File: config.mk
export PLATFORM = ihp-sg13g2
export DESIGN_NAME = alu_operand_stage_flat
export DESIGN_NICKNAME = d
export VERILOG_FILES = /design/src/rtl/alu_operand_pkg.sv /design/src/rtl/alu_operand_if.sv /design/src/rtl/alu_operand_stage_mux.sv /design/src/rtl/alu_operand_stage.sv /design/src/flat_wrapper.sv
export SDC_FILE = /design/constraint.sdc
export NUM_CORES = 1
export LEC_CHECK = 0
export ABC_CLOCK_PERIOD_IN_PS = 2100
export BUFFER_PORTS_ARGS = -buffer_cell sg13g2_buf_4
export CAP_MARGIN = 10
export CELL_PAD_IN_SITES_DETAIL_PLACEMENT = 1
export CELL_PAD_IN_SITES_GLOBAL_PLACEMENT = 1
export CORE_MARGIN = 24
export CORE_UTILIZATION = 40
export DETAILED_ROUTE_END_ITERATION = 7
export GPL_TIMING_DRIVEN = 0
export PLACE_DENSITY = 0.89
export RECOVER_POWER = 25
export SLEW_MARGIN = 10
export SYNTH_ARGS = -nofsm -noshare
export SYNTH_HDL_FRONTEND = slang
export SYNTH_HIERARCHICAL = 1
export SYNTH_SLANG_ARGS = --single-unit
File: constraint.sdc
create_clock -name clk -period 2.1 [get_ports clk]
set_input_delay 0.21 -clock clk [delete_from_list [all_inputs] [get_ports clk]]
set_output_delay 0.21 -clock clk [all_outputs]
set_load 0.03 [all_outputs]
File: src/rtl/alu_operand_pkg.sv
// Shared definitions for the ALU operand select stages.
// State encoding and select-width helper.
package alu_operand_pkg;

  typedef enum logic [1:0] {
    ST_EMPTY = 2'd0,
    ST_ONE   = 2'd1,
    ST_FULL  = 2'd2
  } opState_e;

  function automatic int calcSelw(int n);
    return (n <= 2) ? 1 : $clog2(n);
  endfunction

endpackage

File: src/rtl/alu_operand_if.sv
// Producer/consumer bundle around the operand stage.
// The stage takes the slave side.
interface alu_operand_if
  import alu_operand_pkg::*;
#(
  parameter int WIDTH = 32,
  parameter int NSRC = 4,
  localparam int SELW = calcSelw(NSRC)
) ();

  logic [NSRC*WIDTH-1:0] src_flat;
  logic [SELW-1:0]       sel;
  logic                  in_valid;
  logic                  in_ready;
  logic                  flush;
  logic [WIDTH-1:0]      out_data;
  logic                  out_sel_err;
  logic                  out_valid;
  logic                  out_ready;

  modport master (
    output src_flat, sel, in_valid,
    output flush, out_ready,
    input  in_ready, out_data,
    input  out_sel_err, out_valid
  );

  modport slave (
    input  src_flat, sel, in_valid,
    input  flush, out_ready,
    output in_ready, out_data,
    output out_sel_err, out_valid
  );

endinterface

File: src/rtl/alu_operand_stage_mux.sv
// N-way operand select; out-of-range selects
// yield zero data with selErr set.
module operand_mux_n
  import alu_operand_pkg::*;
#(
  parameter int WIDTH = 32,
  parameter int NSRC = 4,
  localparam int SELW = calcSelw(NSRC)
) (
  input  logic [NSRC*WIDTH-1:0] srcFlat,
  input  logic [SELW-1:0]       sel,
  output logic [WIDTH-1:0]      data,
  output logic                  selErr
);

  always_comb begin
    data   = '0;
    selErr = 1'b1;
    for (int i = 0; i < NSRC; i++) begin
      if (sel == SELW'(i)) begin
        data   = srcFlat[i*WIDTH +: WIDTH];
        selErr = 1'b0;
      end
    end
  end

endmodule

File: src/rtl/alu_operand_stage.sv
// Registered operand select with a 2-entry
// skid buffer so the ALU can stall freely.
module alu_operand_stage
  import alu_operand_pkg::*;
#(
  parameter int WIDTH = 32,
  parameter int NSRC = 4
) (
  input logic           clk,
  input logic           reset,
  alu_operand_if.slave  bus
);

  opState_e         state;
  logic [WIDTH-1:0] mainData;
  logic [WIDTH-1:0] skidData;
  logic [WIDTH-1:0] muxData;
  logic             mainErr;
  logic             skidErr;
  logic             muxErr;
  logic             acc;
  logic             pop;

  operand_mux_n #(
    .WIDTH (WIDTH),
    .NSRC  (NSRC)
  ) uMux (
    .srcFlat (bus.src_flat),
    .sel     (bus.sel),
    .data    (muxData),
    .selErr  (muxErr)
  );

  // Handshake flags come only from registered state.
  assign bus.in_ready    = (state != ST_FULL);
  assign bus.out_valid   = (state != ST_EMPTY);
  assign bus.out_data    = mainData;
  assign bus.out_sel_err = mainErr;

  assign acc = bus.in_valid & bus.in_ready;
  assign pop = bus.out_valid & bus.out_ready;

  always_ff @(posedge clk or negedge reset) begin
    if (!reset) begin
      state    <= ST_EMPTY;
      mainData <= '0;
      mainErr  <= 1'b0;
      skidData <= '0;
      skidErr  <= 1'b0;
    end else if (bus.flush) begin
      state <= ST_EMPTY;
    end else begin
      unique case (state)
        ST_EMPTY: begin
          if (acc) begin
            mainData <= muxData;
            mainErr  <= muxErr;
            state    <= ST_ONE;
          end
        end
        ST_ONE: begin
          if (acc && pop) begin
            mainData <= muxData;
            mainErr  <= muxErr;
          end else if (acc) begin
            skidData <= muxData;
            skidErr  <= muxErr;
            state    <= ST_FULL;
          end else if (pop) begin
            state <= ST_EMPTY;
          end
        end
        ST_FULL: begin
          if (pop) begin
            mainData <= skidData;
            mainErr  <= skidErr;
            state    <= ST_ONE;
          end
        end
        default: state <= ST_EMPTY;
      endcase
    end
  end

endmodule

File: src/flat_wrapper.sv
// flat-port wrapper written by rule: the top's interface ports become plain ports
module alu_operand_stage_flat import alu_operand_pkg::*;
#(
  parameter int WIDTH = 32,
  parameter int NSRC = 4
)
  (clk, reset, bus_src_flat, bus_sel, bus_in_valid, bus_flush, bus_out_ready, bus_in_ready, bus_out_data, bus_out_sel_err, bus_out_valid);
  alu_operand_if #(.WIDTH(WIDTH), .NSRC(NSRC)) bus_i ();
  input logic clk;
  input logic reset;
  input wire logic [$bits(bus_i.src_flat)-1:0] bus_src_flat;
  input wire logic [$bits(bus_i.sel)-1:0] bus_sel;
  input wire logic [$bits(bus_i.in_valid)-1:0] bus_in_valid;
  input wire logic [$bits(bus_i.flush)-1:0] bus_flush;
  input wire logic [$bits(bus_i.out_ready)-1:0] bus_out_ready;
  output wire logic [$bits(bus_i.in_ready)-1:0] bus_in_ready;
  output wire logic [$bits(bus_i.out_data)-1:0] bus_out_data;
  output wire logic [$bits(bus_i.out_sel_err)-1:0] bus_out_sel_err;
  output wire logic [$bits(bus_i.out_valid)-1:0] bus_out_valid;
  assign bus_i.src_flat = bus_src_flat;
  assign bus_i.sel = bus_sel;
  assign bus_i.in_valid = bus_in_valid;
  assign bus_i.flush = bus_flush;
  assign bus_i.out_ready = bus_out_ready;
  assign bus_in_ready = bus_i.in_ready;
  assign bus_out_data = bus_i.out_data;
  assign bus_out_sel_err = bus_i.out_sel_err;
  assign bus_out_valid = bus_i.out_valid;
  alu_operand_stage #(.WIDTH(WIDTH), .NSRC(NSRC)) u_core (.clk(clk), .reset(reset), .bus(bus_i));
endmodule
### Word-level counts from Yosys, hierarchy flattened

Cells that the tools add are included.

* equality and inequality tests: 13
* muxes and demuxes: 23
* bitwise gates (word level): 4
* reductions and logical operators: 8

Operators by type and width (number)
* two-way mux 32 bit: 7
* one-hot mux 32 bit (3 select lines): 1
* two-way mux 2 bit: 6
* AND reduction 4 bit: 2
* two-way mux 1 bit: 7
* equality test 2 bit, second input constant: 3
* != test 2 x 1 -> 1 bit, second input constant: 3
* != test 3 x 2 -> 1 bit, second input constant: 2
* one-hot mux 2 bit (3 select lines): 1
* AND reduction 5 bit: 1
* equality test 2 x 1 -> 1 bit, second input constant: 2
* logical NOT 2 bit: 2
* != test 4 x 2 -> 1 bit, second input constant: 1
* != test 3 bit, second input constant: 1
* one-hot mux 1 bit (3 select lines): 1
* nonzero test 3 bit: 1
* bitwise AND 1 bit: 2
* != test 2 bit, second input constant: 1
* NOT 1 bit: 2
* nonzero test 2 bit: 1
* logical AND 1 bit: 1

* register bits after elaboration: 68
* input bits: 135
* output and inout port bits: 35

### Logic depth before layout (Yosys ltp)

Gate-level depths: netlist (run 1).

* depth after elaboration: 7
* gate-level depth with buffers: 6

### Modules after synthesis

The synthesis (run 1) kept the hierarchy.

By module, submodules not included
* alu_operand_stage: times used 1, cells an instance 194, area an instance 5475.9 µm², seq. area each 3331.2 µm²
* operand_mux_n: times used 1, cells an instance 42, area an instance 1491.4 µm², seq. area each 0.0 µm²

### Worst setup path after synthesis (run 1)

No wires, ideal clock.

* path kind: input to register
* start point: input port bus_in_valid
* end point: register u_core.mainData[0], in the netlist u_core/bus.out_data[0]
* setup time: 0.122 ns
* data arrival time: 0.883 ns
* setup slack: 1.094 ns
* stages on the path: 5
* buffers on the path: 1
* cells stage by stage: nor2b_2 > o21ai_1 > a21oi_2 > buf_8 > mux2_1

* word-level cells in the longest chain between the ends: 4
* elaborated cells on any way between the ends: 5
* those cells by class: eq/ne: 2; bitwise: 1; reduce/logical: 2

RTL lines
* from (decl): line flat_wrapper.sv:13 `input wire logic [$bits(bus_i.in_valid)-1:0] bus_in_valid;`
* bitwise AND 1 bit (*): line alu_operand_stage.sv:40 `assign acc = bus.in_valid & bus.in_ready;`
* logical AND 1 bit: line alu_operand_stage.sv:62 `if (acc && pop) begin`
* != test 2 x 1 -> 1 bit (no line)
* AND reduction 5 bit (no line) (*)
* to (signal assigned): line alu_operand_stage.sv:56 `mainData <= muxData;`
* to (signal assigned): line alu_operand_stage.sv:63 `mainData <= muxData;`
* to (signal assigned): line alu_operand_stage.sv:75 `mainData <= skidData;`
* to (decl): line alu_operand_stage.sv:15 `logic [WIDTH-1:0] mainData;`

Every way passes the cells marked *; elsewhere a longest branch is shown, timed or not.
A chain may end at the register's enable or synchronous reset.

### Final worst setup path (run 1)

* start point: input port bus_flush
* end point: register u_core.skidData[19]

* word-level cells in the longest chain between the ends: 2

RTL lines
* from (decl): line flat_wrapper.sv:14 `input wire logic [$bits(bus_i.flush)-1:0] bus_flush;`
* NOT 1 bit (no line)
* AND reduction 4 bit (no line)
* to (signal assigned): line alu_operand_stage.sv:66 `skidData <= muxData;`
* to (decl): line alu_operand_stage.sv:16 `logic [WIDTH-1:0] skidData;`

Every way passes these cells.

==> results.txt, run 1 <==
- The flow ran to the end, but the final reports show violations.
- The final reports fail on fanout limit.
- For the finished layout, the period the worst path requires is 1.43 ns.
- In this run the tool buffered the top-level ports with 167 buffer cells.
- Dividing total power by cell area gives a power density of 426 mW/mm².
- For this configuration, the core starts out at a cell density of 41.2%.
- In this run the vertical extent of the chip is 180 µm.
- Final clock skew: 0.00291 ns
- The worst setup path is captured at a register.
- Total global routing track utilization: between 7 and 8%
- Filler-free cell count of the finished design: 460
* Average size of a mapped cell: 29.5 µm²
- In this run the clock root is driven by a sg13g2_buf_4.
- Across all register-to-register paths, the minimum setup slack is around 0.68 ns.
* Via count of the first global-routing pass: 3138
- After detailed routing, the wire length on Metal2 is 10300 µm.
- Critical path data arrival time: 1.63 ns
- OpenSTA, run right after detailed placement, puts the worst setup slack at 0.593 ns.
* Global route overflow: 0
- Relative slew slack: 82.0%
* Setup repair after global routing missed its margin: no
- Cell count after placement: 430
- Leading cell type in the layout, fill and taps excluded: sg13g2_buf_4
- Vias per inst: 5.78
- Row generation in the floorplan step produced 34 rows.
* Tap Count: 0
* DRC violation count after routing: 0
- Antenna-violating nets left: 0
* Achievable Freq: approximately 700 MHz
* Hold EP: u_core/state[1]
- HPWL Detailed: 15900 µm
- The die covers roughly 0.032 mm².
- Number of distinct library cells after synthesis: 21
- TritonCTS built the clock tree.
- At the end of routability-driven placement, the weighted congestion stood at 0.584.
* Synth-to-layout area growth: 44.3%
* Kind of path behind the tightest hold check: input pin to register
- Final count of hold timing violations: 0
- Sequential cells were found to cover a little under half of the synthesized design area.
* Placeable core region: 0.0169 mm²
* Antenna diode count: 0
- Before antenna repair, the detailed router went through 4 iterations.
- Total chip power: about 4.3 mW
- The startpoint identified for the worst hold timing path is bus_out_ready.
- Worst Slack Setup Final: between 0.6 and 0.7 ns
- Most frequent cells in the layout: 171 x sg13g2_buf_4, 96 x sg13g2_mux2_1, 68 x sg13g2_dfrbpq_1, 32 x sg13g2_mux4_1, 29 x sg13g2_buf_1
- DR WL Metal4: 63 µm
- Iter 0 DRT Violations: 88
- For this run, the post-layout net count is 585.
- STA classifies the critical path startpoint as an input pin.
- Final Setup Violations: 0
- Clock buffer depth: 2
* Share of the cycle needed by the critical path after routing: a little under 70%
- Cells fill between 50% and 60% of the core in the end.
- The number of antenna violations at the first check in global routing came to 0.
* Depth of the most critical reg-to-reg path: 6
- Number of gates given a new drive strength after cts: 0
- After detailed routing, the average wire length per cell comes to around 41 µm.
* Boundary pin count: 170
* Max Cap Violations: 0
- Synthesis inferred 68 register bits.
- Clock tree synthesis inserted a total of 17 buffers.
- Clock-pin slew was measured on the worst setup and hold paths at 0.03 ns.
- Global-route wire length before repair: between 20000 and 30000 µm
* Actual transition at the worst max-transition pin: 0.452 ns
* IR Drop Worst-Case VDD: 6.60 mV
* Post-Route Setup TNS: 0 ns
- Hold Path Depth: 3
* Final wirelength: 18700 µm
- The H-tree was split into 4 levels.
- CP max FO: 8
- Critical register-to-register path endpoint: u_core/bus.out_data[20]
- The startpoint identified for the worst register-to-register timing path is u_core/state[1].
- Data required, critical path: 2.31 ns
- The number of setup buffers added after CTS is 0.
* Syn Inst Count: approximately 240
- After clock tree synthesis, the flow added hold-fix buffers numbering 0.
- The final number of max-transition violations is 0.
- Setup CP Type: input pin to register
- For this design, the sink count on the clock tree is 68.
* Die width: 180 µm
* Max-fanout violation count: 1
- Synthesized net count: 371
- Standby leakage power: 490 nW
- The routed design uses 8360 µm of Metal3 wire.
- Of the cells placed in the final design, the portion with a size suffix greater than 1 is 45.0%.
* Area of the mapped netlist: 0.00697 mm²
- Clock Latency Late Sink: 0.33 ns
* Count of yosys warnings during synthesis: 5
- Maximum number of pins on one net before global-route repair: 17
- Vias post-DR: 2661
-- synthesized netlist by cell type, drive strengths merged --
master  instances  area share, %
o21ai           2           0.26
mux2           99             26
a21oi           3           0.47
dfrbpq         68             48
tielo           1           0.10
inv             1          0.078
nand2           3           0.31
buf            19            6.5
nor2            2           0.26
nor2b           2           0.31
and2            2           0.26
mux4           32             18
or2             2           0.26
-- worst max-delay path, stage by stage --
cell	delay (ns)
sg13g2_dlygate4sd3_1	0.38
sg13g2_buf_4	0.09
sg13g2_or2_1	0.12
sg13g2_nor2_2	0.22
sg13g2_buf_8	0.14
sg13g2_buf_1	0.23
sg13g2_mux2_1	0.24
-- cells by family (layout without fill, tap and decap cells) --
kind of cell / count (synthesis) / after routing / share of synthesized area (%)
AND/OR/NAND/NOR: 11 / 11 / 1.41
multiplexers: 131 / 131 / 43.4
other: 1 / 1 / 0.104
flip-flops: 68 / 68 / 47.8
buffers and inverters: 20 / 244 / 6.59
AO/OA/AOI/OAI: 5 / 5 / 0.729
-- layer usage --
layer   part of all wire [%]  track usage, %  vias to the layer above
Metal5                     0               0                        -
Metal3                    45            12.6                       13
Metal2                    55            19.8                     1216
Metal1                     -               -                     1432
Metal4                  0.34               0                        0
-- area by class of cell --
cell class / instances / area (µm²)
Tie cell: 1 / 7.26
Sequential cell: 68 / 3330
Inverter: 1 / 5.44
Buffer: 19 / 454
Timing Repair Buffer: 195 / 2630
Clock buffer: 17 / 392
Fill cell: 967 / 6850
Multi-Input combinational cell: 147 / 3170
Clock inverter: 12 / 65.3
-- registers in the layout (all words and copies together) (netlist names) --
signal,flops
u_core/bus.out_data,32
u_core/bus.out_sel_err,1
u_core/skidData,32
u_core/skidErr,1
u_core/state,2
-- how the worst max path moves through the flow --
stage	start	end	slack (ns)	cells after the start
floorplan	bus_in_valid	u_core/bus.out_data[0]	1.09	5
global placement	bus_in_valid	u_core/skidData[30]	0.91	6
detailed placement	bus_in_valid	u_core/bus.out_data[4]	0.59	7
CTS	u_core/state[1]	u_core/bus.out_data[20]	0.66	6
global route	u_core/state[1]	u_core/bus.out_data[20]	0.57	6
finish	bus_flush	u_core/skidData[19]	0.67	7
-- stage by stage --
stage                     hold WS, ns  instance area, µm²
after CTS                     0.00485               10000
after global routing           0.0893               10100
after detailed placement        0.310                9590
after global placement          0.308                9390
after floorplan                 0.263                6970
final                           0.112               10100
-- where the power goes --
group          switching, mW  internal [mW]
registers              0.125           2.22
logic                  0.385          0.590
clock network          0.376          0.590
Note: power is estimated with default switching activity, not from simulation.
==> run 2, diff against run 1 <==
--- a/config.mk
+++ b/config.mk
@@ -5,13 +5,13 @@
 export SDC_FILE = /design/constraint.sdc
 export NUM_CORES = 1
 export LEC_CHECK = 0
-export ABC_CLOCK_PERIOD_IN_PS = 2100
+export ABC_CLOCK_PERIOD_IN_PS = 1150
 export BUFFER_PORTS_ARGS = -buffer_cell sg13g2_buf_4
 export CAP_MARGIN = 10
 export CELL_PAD_IN_SITES_DETAIL_PLACEMENT = 1
 export CELL_PAD_IN_SITES_GLOBAL_PLACEMENT = 1
 export CORE_MARGIN = 24
-export CORE_UTILIZATION = 40
+export CORE_UTILIZATION = 38
 export DETAILED_ROUTE_END_ITERATION = 7
 export GPL_TIMING_DRIVEN = 0
 export PLACE_DENSITY = 0.89
==> constraint.sdc (replaced) <==
create_clock -name clk -period 1.15 [get_ports clk]
set_input_delay 0.115 -clock clk [delete_from_list [all_inputs] [get_ports clk]]
set_output_delay 0.115 -clock clk [all_outputs]
set_load 0.03 [all_outputs]
==> results.txt, run 2 (synthesis results as in run 1) <==
- Outcome: complete, but fails checks
* Violated checks: fanout limit
- Setup repair after global routing left no endpoint under its margin.
- The path class of the tightest hold or removal check is input pin to register.
* Total global routing track utilization: 7.44% (-0.47 points)
- The number of antenna violations at the first check in global routing is 0 (unchanged).
- Max Cap Violations: 0 (unchanged)
* Metal2 usage in global routing: 18.9% (-0.95 points)
- CP max FO: 8 (unchanged)
- Final wirelength: 18400 µm (-1.7%)
* Number of nets in the layout: 590 (+0.85%)
* Worst setup timing slack at the placement stage: -0.279 ns (-0.872 ns)
- Category of cells accounting for the largest share of critical-path delay: buffers and inverters
- The wire length of the first global-routing pass was 26800 µm (+1.0%).
- CP peak stage delay: 0.21 ns (-0.17 ns)
* Global route overflow: 0 (unchanged)
- Critical-path top delay cell: sg13g2_dfrbpq_2
- The global-route track usage on Metal4 is 0.161% (+0.16 points).
- Overall die area: 0.0336 mm² (+3.8%)
- The length of routed Metal4 wiring is 233 µm (+270%).
- Clock Pin Slew Worst Setup and Hold Paths: 0.03 ns (about the same)
* Clock Latency Late Sink: 0.33 ns (about the same)
* Antenna-violating nets left: 0 (unchanged)
- Antenna diode count: 0 (unchanged)
- The DRC violations left was 0 (unchanged).
* Vias per inst: 5.85 (+1.2%)
- The count of endpoints failing hold in the final timing report was 0 (unchanged).
- The half-perimeter wire length of the detailed placement result came to 15500 µm (-2.1%).
* Metal3 track demand over resource in global routing: 11.6% (-1.1 points)
* Clock buffer depth: 2 (unchanged)
- Hold Path Depth: 3 (unchanged)
- The via count is 2721 (+2.3%).
- In this design, the critical path's most frequently occurring cell is sg13g2_buf_8.
* Worst Slack Setup Final: 0.0723 ns (-0.599 ns)
- The pin count of the biggest net entering global routing came to 17 (unchanged).
- The worst setup path is launched from a register.
- The die span in y was 183 µm (+1.9%).
* Standby leakage power: 548 nW (+12%)
* Iter 0 DRT Violations: 101 (+15%)
* IR Drop Worst-Case VDD: 11.2 mV (+70%)
* Final clock skew: 0.00207 ns (-0.000834 ns)
- Clock tree from TritonCTS: done
* Wire length on Metal2: 10300 µm (about the same)
- The total power came to 7.86 mW (+83%).
- Synth-to-layout area growth: 46.8%
- The horizontal extent of the die is 183 µm (+1.9%).
* TritonCTS sink count: 68 (unchanged)
* Data required, critical path: 1.36 ns (-0.95 ns)
- Cell chosen for the clock root: sg13g2_buf_4
- The final-report setup violation count came to 0 (unchanged).
- The worst setup path is captured at a register.
- PD cells: 769 mW/mm² (+80%)
- The number of stages on the worst setup path came to 7 (unchanged).
- Depth of the most critical reg-to-reg path: 7 (+1)
- Setup CP Type: register to register
- Total buffers and inverters traversed by the critical path: 3 (-1)
* Detail Route Metal3 WL: 7880 µm (-5.8%)
- Actual transition at the worst max-transition pin: 0.505 ns (+0.0532 ns)
* Fraction of final layout cells sized beyond drive strength 1: 47.5% (+2.5 points)
- Share of the cycle needed by the critical path after routing: 93.7%
- The number of well taps is 0 (unchanged).
- The global placer's final weighted congestion is 0.571 (-2.2%).
* Via count of the first global-routing pass: 3218 (+2.5%)
* Starting density of the core: 38.9% (-2.3 points)
- Placeable core region: 0.0179 mm² (+5.9%)
- CP cell instances: nor2b_2 -> o21ai_1 -> a21oi_2 -> buf_8 -> buf_8 -> buf_4 -> mux2_1
- The critical path arrival was 1.29 ns (-0.34 ns).
* Boundary pin count: 170 (unchanged)
- Count of TritonRoute iterations in the first routing pass: 4 (unchanged)
- TritonCTS buffer count: 17 (unchanged)
* Leading cell type in the layout, fill and taps excluded: sg13g2_buf_4
- The detailed-route wire length per cell is 39.6 µm (-2.7%).
- Relative slew slack: 79.9% (-2.1 points)
- The clock period could shrink to around 1.1 ns.
- The count of standard-cell rows was 35 (+2.9%).
- Depth of the CTS H-tree: 4 (unchanged)
- In this run the most used layer during global routing was Metal2.
- Static timing analysis puts the maximum clock frequency at 928 MHz.
* Count of final max-slew check failures: 0 (unchanged)
* Count of port buffers added during placement: 167 (unchanged)
- In the layout the commonest cells are 177 x sg13g2_buf_4, 96 x sg13g2_mux2_1, 66 x sg13g2_dfrbpq_1, 32 x sg13g2_mux4_1, 29 x sg13g2_buf_8.
* Max-fanout violation count: 1 (unchanged)
## run 2: through the flow
step,hold slack (ns),util [%],cells,setup TNS (ns),instance area (µm²)
detailed placement,0.253,53.5,430,-14.48,9590
global placement,0.251,52.4,403,0,9390
floorplan,0.168,-,236,0,6970
global route,0.00383,57.1,465,0,10200
CTS,0.00935,56.7,464,0,10200
finish,0.0172,57.1,465,0,10200
## run 2: timing repair
item,4_1_cts,5_1_grt
setup endpoints to repair,52,53
endpoints found under the hold margin,1,0
pin swaps,2,2
hold buffers,1,0
setup buffers,4,1
resized for setup,12,12
## run 2: worst paths after layout
| kind | from | to | slack (ns) |
|---|---|---|---|
| worst min-delay path | bus_out_ready | u_core/state[1] | 0.02 |
| min in group asynchronous | reset | u_core/skidData[31] | 0.38 |
| worst max register to register | u_core/state[1] | u_core/bus.out_data[4] | 0.07 |
| worst max-delay path | u_core/state[1] | u_core/bus.out_data[4] | 0.07 |
| max in group asynchronous | reset | u_core/bus.out_data[6] | 0.21 |
| worst min register to register | u_core/skidData[13] | u_core/skidData[13] | 0.32 |
## run 2: worst reg2reg max path, delay by kind of cell, from the launching register on
kind | cells | stage delay, ns
AO/OA/AOI/OAI | 2 | 0.20
AND/OR/NAND/NOR | 1 | 0.09
flip-flops | 1 | 0.21
buffers and inverters | 3 | 0.29
multiplexers | 1 | 0.17
## run 2: metal layers
metal   vias to the layer above  share of wire (%)
Metal1                     1443                  -
Metal2                     1252                 56
Metal3                       26                 43
Metal4                        0                1.3
Metal5                        -                  0
## run 2: where the power goes
group	total, mW	internal, mW	switching [mW]
logic	1.80	1.10	0.697
registers	4.29	4.05	0.235
clock network	1.78	1.08	0.699
total	7.86	6.23	1.63
## run 2: final cells by class
class / count / area, µm²
tie cells: 1 / 7.26
clock buffers: 17 / 392
fillers: 1024 / 7680
clock inverters: 12 / 65.3
multi-input cells: 147 / 3170
repair buffers: 200 / 2790
inverters: 1 / 5.44
flip-flops and latches: 68 / 3330
plain buffers: 19 / 463
==> run 3, diff against run 2 <==
--- a/config.mk
+++ b/config.mk
@@ -15,7 +15,7 @@
 export DETAILED_ROUTE_END_ITERATION = 7
 export GPL_TIMING_DRIVEN = 0
 export PLACE_DENSITY = 0.89
-export RECOVER_POWER = 25
+export RECOVER_POWER = 50
 export SLEW_MARGIN = 10
 export SYNTH_ARGS = -nofsm -noshare
 export SYNTH_HDL_FRONTEND = slang
==> results.txt, run 3 (synthesis results as in run 1) <==
* Antenna diode count: 0 (unchanged)
- Leading cell type in the layout, fill and taps excluded: sg13g2_buf_4
* Critical register-to-register path endpoint: u_core/bus.out_data[4]
* Die width: 183 µm (unchanged)
* Maximum number of pins on one net before global-route repair: 17 (unchanged)
- The number of global-route vias before repair is 3218 (unchanged).
- Actual transition at the worst max-transition pin: 0.492 ns (-0.0131 ns)
* Fillers: 1046 (+2.1%)
- Area used by multi-input combinational logic: 0.00317 mm² (unchanged)
- The clock sink total came to 68 (unchanged).
* Setup CP Type: register to register
* Relative slew slack: 80.4% (+0.52 points)
- CP max FO: 8 (unchanged)
- The clock slew seen by the registers of the worst setup and hold paths was 0.03 ns (about the same).
- Top sig layer: Metal4
- Iter 0 DRT Violations: 92 (-8.9%)
- The deepest clock path buffer count is 2 (unchanged).
- CTS placed an instance of sg13g2_buf_4 at the clock tree root.
- Critical path data arrival time: 1.29 ns (about the same)
* Tap Count: 0 (unchanged)
* Startpoint of the most critical hold path: bus_out_ready
* Placed cell area: 0.00959 mm² (unchanged)
- The reported max-cap violation count came to 0 (unchanged).
- The post-route clock skew was 0.00203 ns (-0.0000444 ns).
- The worst setup path is launched from a register.
- Count of port buffers added during placement: 167 (unchanged)
- Wire length on Metal2: 10300 µm (+0.14%)
- The via count was 2729 (+0.29%).
* Post-Route Setup TNS: 0 ns (unchanged)
* Fraction of final layout cells sized beyond drive strength 1: 41.1% (-6.5 points)
- Boundary pin count: 170 (unchanged)
- The final instance area came to 0.0100 mm² (-2.1%).
* Violated checks: fanout limit
- The final number of max-transition violations is 0 (unchanged).
- In this run the critical register-to-register path is launched from u_core/state[1].
* Hold Path Depth: 3 (unchanged)
- The overflow left after global routing came to 0 (unchanged).
* Final count of hold timing violations: 0 (unchanged)
- The flow ran to the end, but the final reports show violations.
* Kind of path behind the tightest hold check: input pin to register
* TritonCTS buffer count: 17 (unchanged)
* Total global routing track utilization: 7.44% (unchanged)
- The antenna violation net count after detailed routing was 0 (unchanged).
- The worst reg-to-reg path cell count came to 7 (unchanged).
* PD cells: 767 mW/mm² (-0.18%)
- Setup repair after global routing missed its margin: no
- The number of antenna violations at the first check in global routing came to 0 (unchanged).
- Starting density of the core: 38.9% (unchanged)
- The sum of routed wire length over all layers was 18400 µm (about the same).
- Achievable Freq: 927 MHz (about the same)
* Clock Latency Late Sink: 0.33 ns (about the same)
- The number of levels in the clock H-tree is 4 (unchanged).
- HPWL Detailed: 15500 µm (unchanged)
* DR WL Metal4: 236 µm (+1.3%)
* Routed length per instance: 39.6 µm (about the same)
* Vias per inst: 5.87 (+0.29%)
- The amount of wire on Metal3 after detailed routing came to 7860 µm (-0.23%).
- Data required, critical path: 1.36 ns (about the same)
* Reg-to-reg slack, setup: 0.07 ns (about the same)
* Sequential standard cell area: 0.00333 mm² (unchanged)
* Row count: 35 (unchanged)
- Count of TritonRoute iterations in the first routing pass: 4 (unchanged)
- The final critical-path required period was 1.08 ns (+0.00107 ns).
* Final Setup Violations: 0 (unchanged)
- The max-fanout violation count was 1 (unchanged).
- TritonCTS built the clock tree.
- The number of nets in the layout was 590 (unchanged).
- The share of the clock period used by the worst path after layout came to 93.8% (about the same).
- The area growth from synthesis to layout is 43.7%.
* CP endpoint kind: register
- DRC violation count after routing: 0 (unchanged)
- Die Y-Extent: 183 µm (unchanged)
* IR Drop Worst-Case VDD: 11.3 mV (+0.87%)
- Placeable core region: 0.0179 mm² (unchanged)
* Hold EP: u_core/state[1]
* Overall die area: 0.0336 mm² (unchanged)
* Global-route wire length before repair: 26800 µm (unchanged)
* Weighted congestion reported at the end of routability-driven placement: 0.571 (unchanged)
- Standby leakage power: 553 nW (+1.1%)
- Most frequent cells in the layout: 147 x sg13g2_buf_4, 96 x sg13g2_mux2_1, 66 x sg13g2_dfrbpq_1, 52 x sg13g2_buf_1, 32 x sg13g2_mux4_1
==> run 3: changes by cell type in the layout (fill, tap and decap cells not counted) <==
cell          delta
sg13g2_buf_1    +30
sg13g2_buf_4    -30
==> run 3: layout make-up <==
cell class	instances	area share, %
flip-flops and latches	68	33.3
multi-input cells	147	31.7
repair buffers	200	25.7
plain buffers	19	4.62
clock buffers	17	3.91
clock inverters	12	0.652
tie cells	1	0.0725
inverters	1	0.0544
==> run 3: metrics by stage <==
stage          util, %  instances  hold slack, ns  setup WS, ns  power (mW)
2_1_floorplan        -        236           0.168         0.176        5.23
3_3_place_gp      52.4        403           0.251        0.0248        6.01
3_5_place_dp      53.5        430           0.253        -0.279        6.11
4_1_cts           56.7        464         0.00935       0.00492        7.92
5_1_grt           55.9        465         0.00383       0.00509        8.00
6_report          55.9        465          0.0178        0.0712        7.68
==> run 3: report_power, final <==
group          switching [mW]  internal, mW  total, mW
Clock                   0.697          1.08       1.78
Sequential              0.220          4.05       4.27
Combinational           0.696         0.938       1.63
Total                    1.61          6.07       7.68
==> run 3: critical path, cell delays in order, from the launching register on <==
cell,delay [ns]
sg13g2_dfrbpq_2,0.21
sg13g2_nor2b_2,0.09
sg13g2_o21ai_1,0.11
sg13g2_a21oi_2,0.09
sg13g2_buf_8,0.10
sg13g2_buf_8,0.07
sg13g2_buf_4,0.12
sg13g2_mux2_1,0.17
==> run 3: timing repair <==
action,4_1_cts,5_1_grt
setup endpoints to repair,52,53
gates resized for setup,12,12
setup buffers,4,1
pin swaps,2,2
hold endpoints to repair,1,0
hold buffers,1,0
==> run 3: routing by layer <==
metal   vias up  global-route usage, %
Metal1     1444                      -
Metal4        0                  0.161
Metal5        -                      0
Metal3       21                   11.6
Metal2     1264                   18.9
==> run 3: worst max path at each step <==
| stage | start | to | slack (ns) |
|---|---|---|---|
| 2_1_floorplan | u_core/state[1] | u_core/bus.out_data[0] | 0.18 |
| 3_3_place_gp | bus_in_valid | u_core/skidData[2] | 0.02 |
| 3_5_place_dp | bus_sel[1] | u_core/bus.out_data[28] | -0.28 |
| 4_1_cts | u_core/state[0] | u_core/bus.out_data[22] | 0.005 |
| 5_1_grt | u_core/state[1] | u_core/bus.out_data[4] | 0.005 |
| 6_report | u_core/state[1] | u_core/bus.out_data[4] | 0.07 |
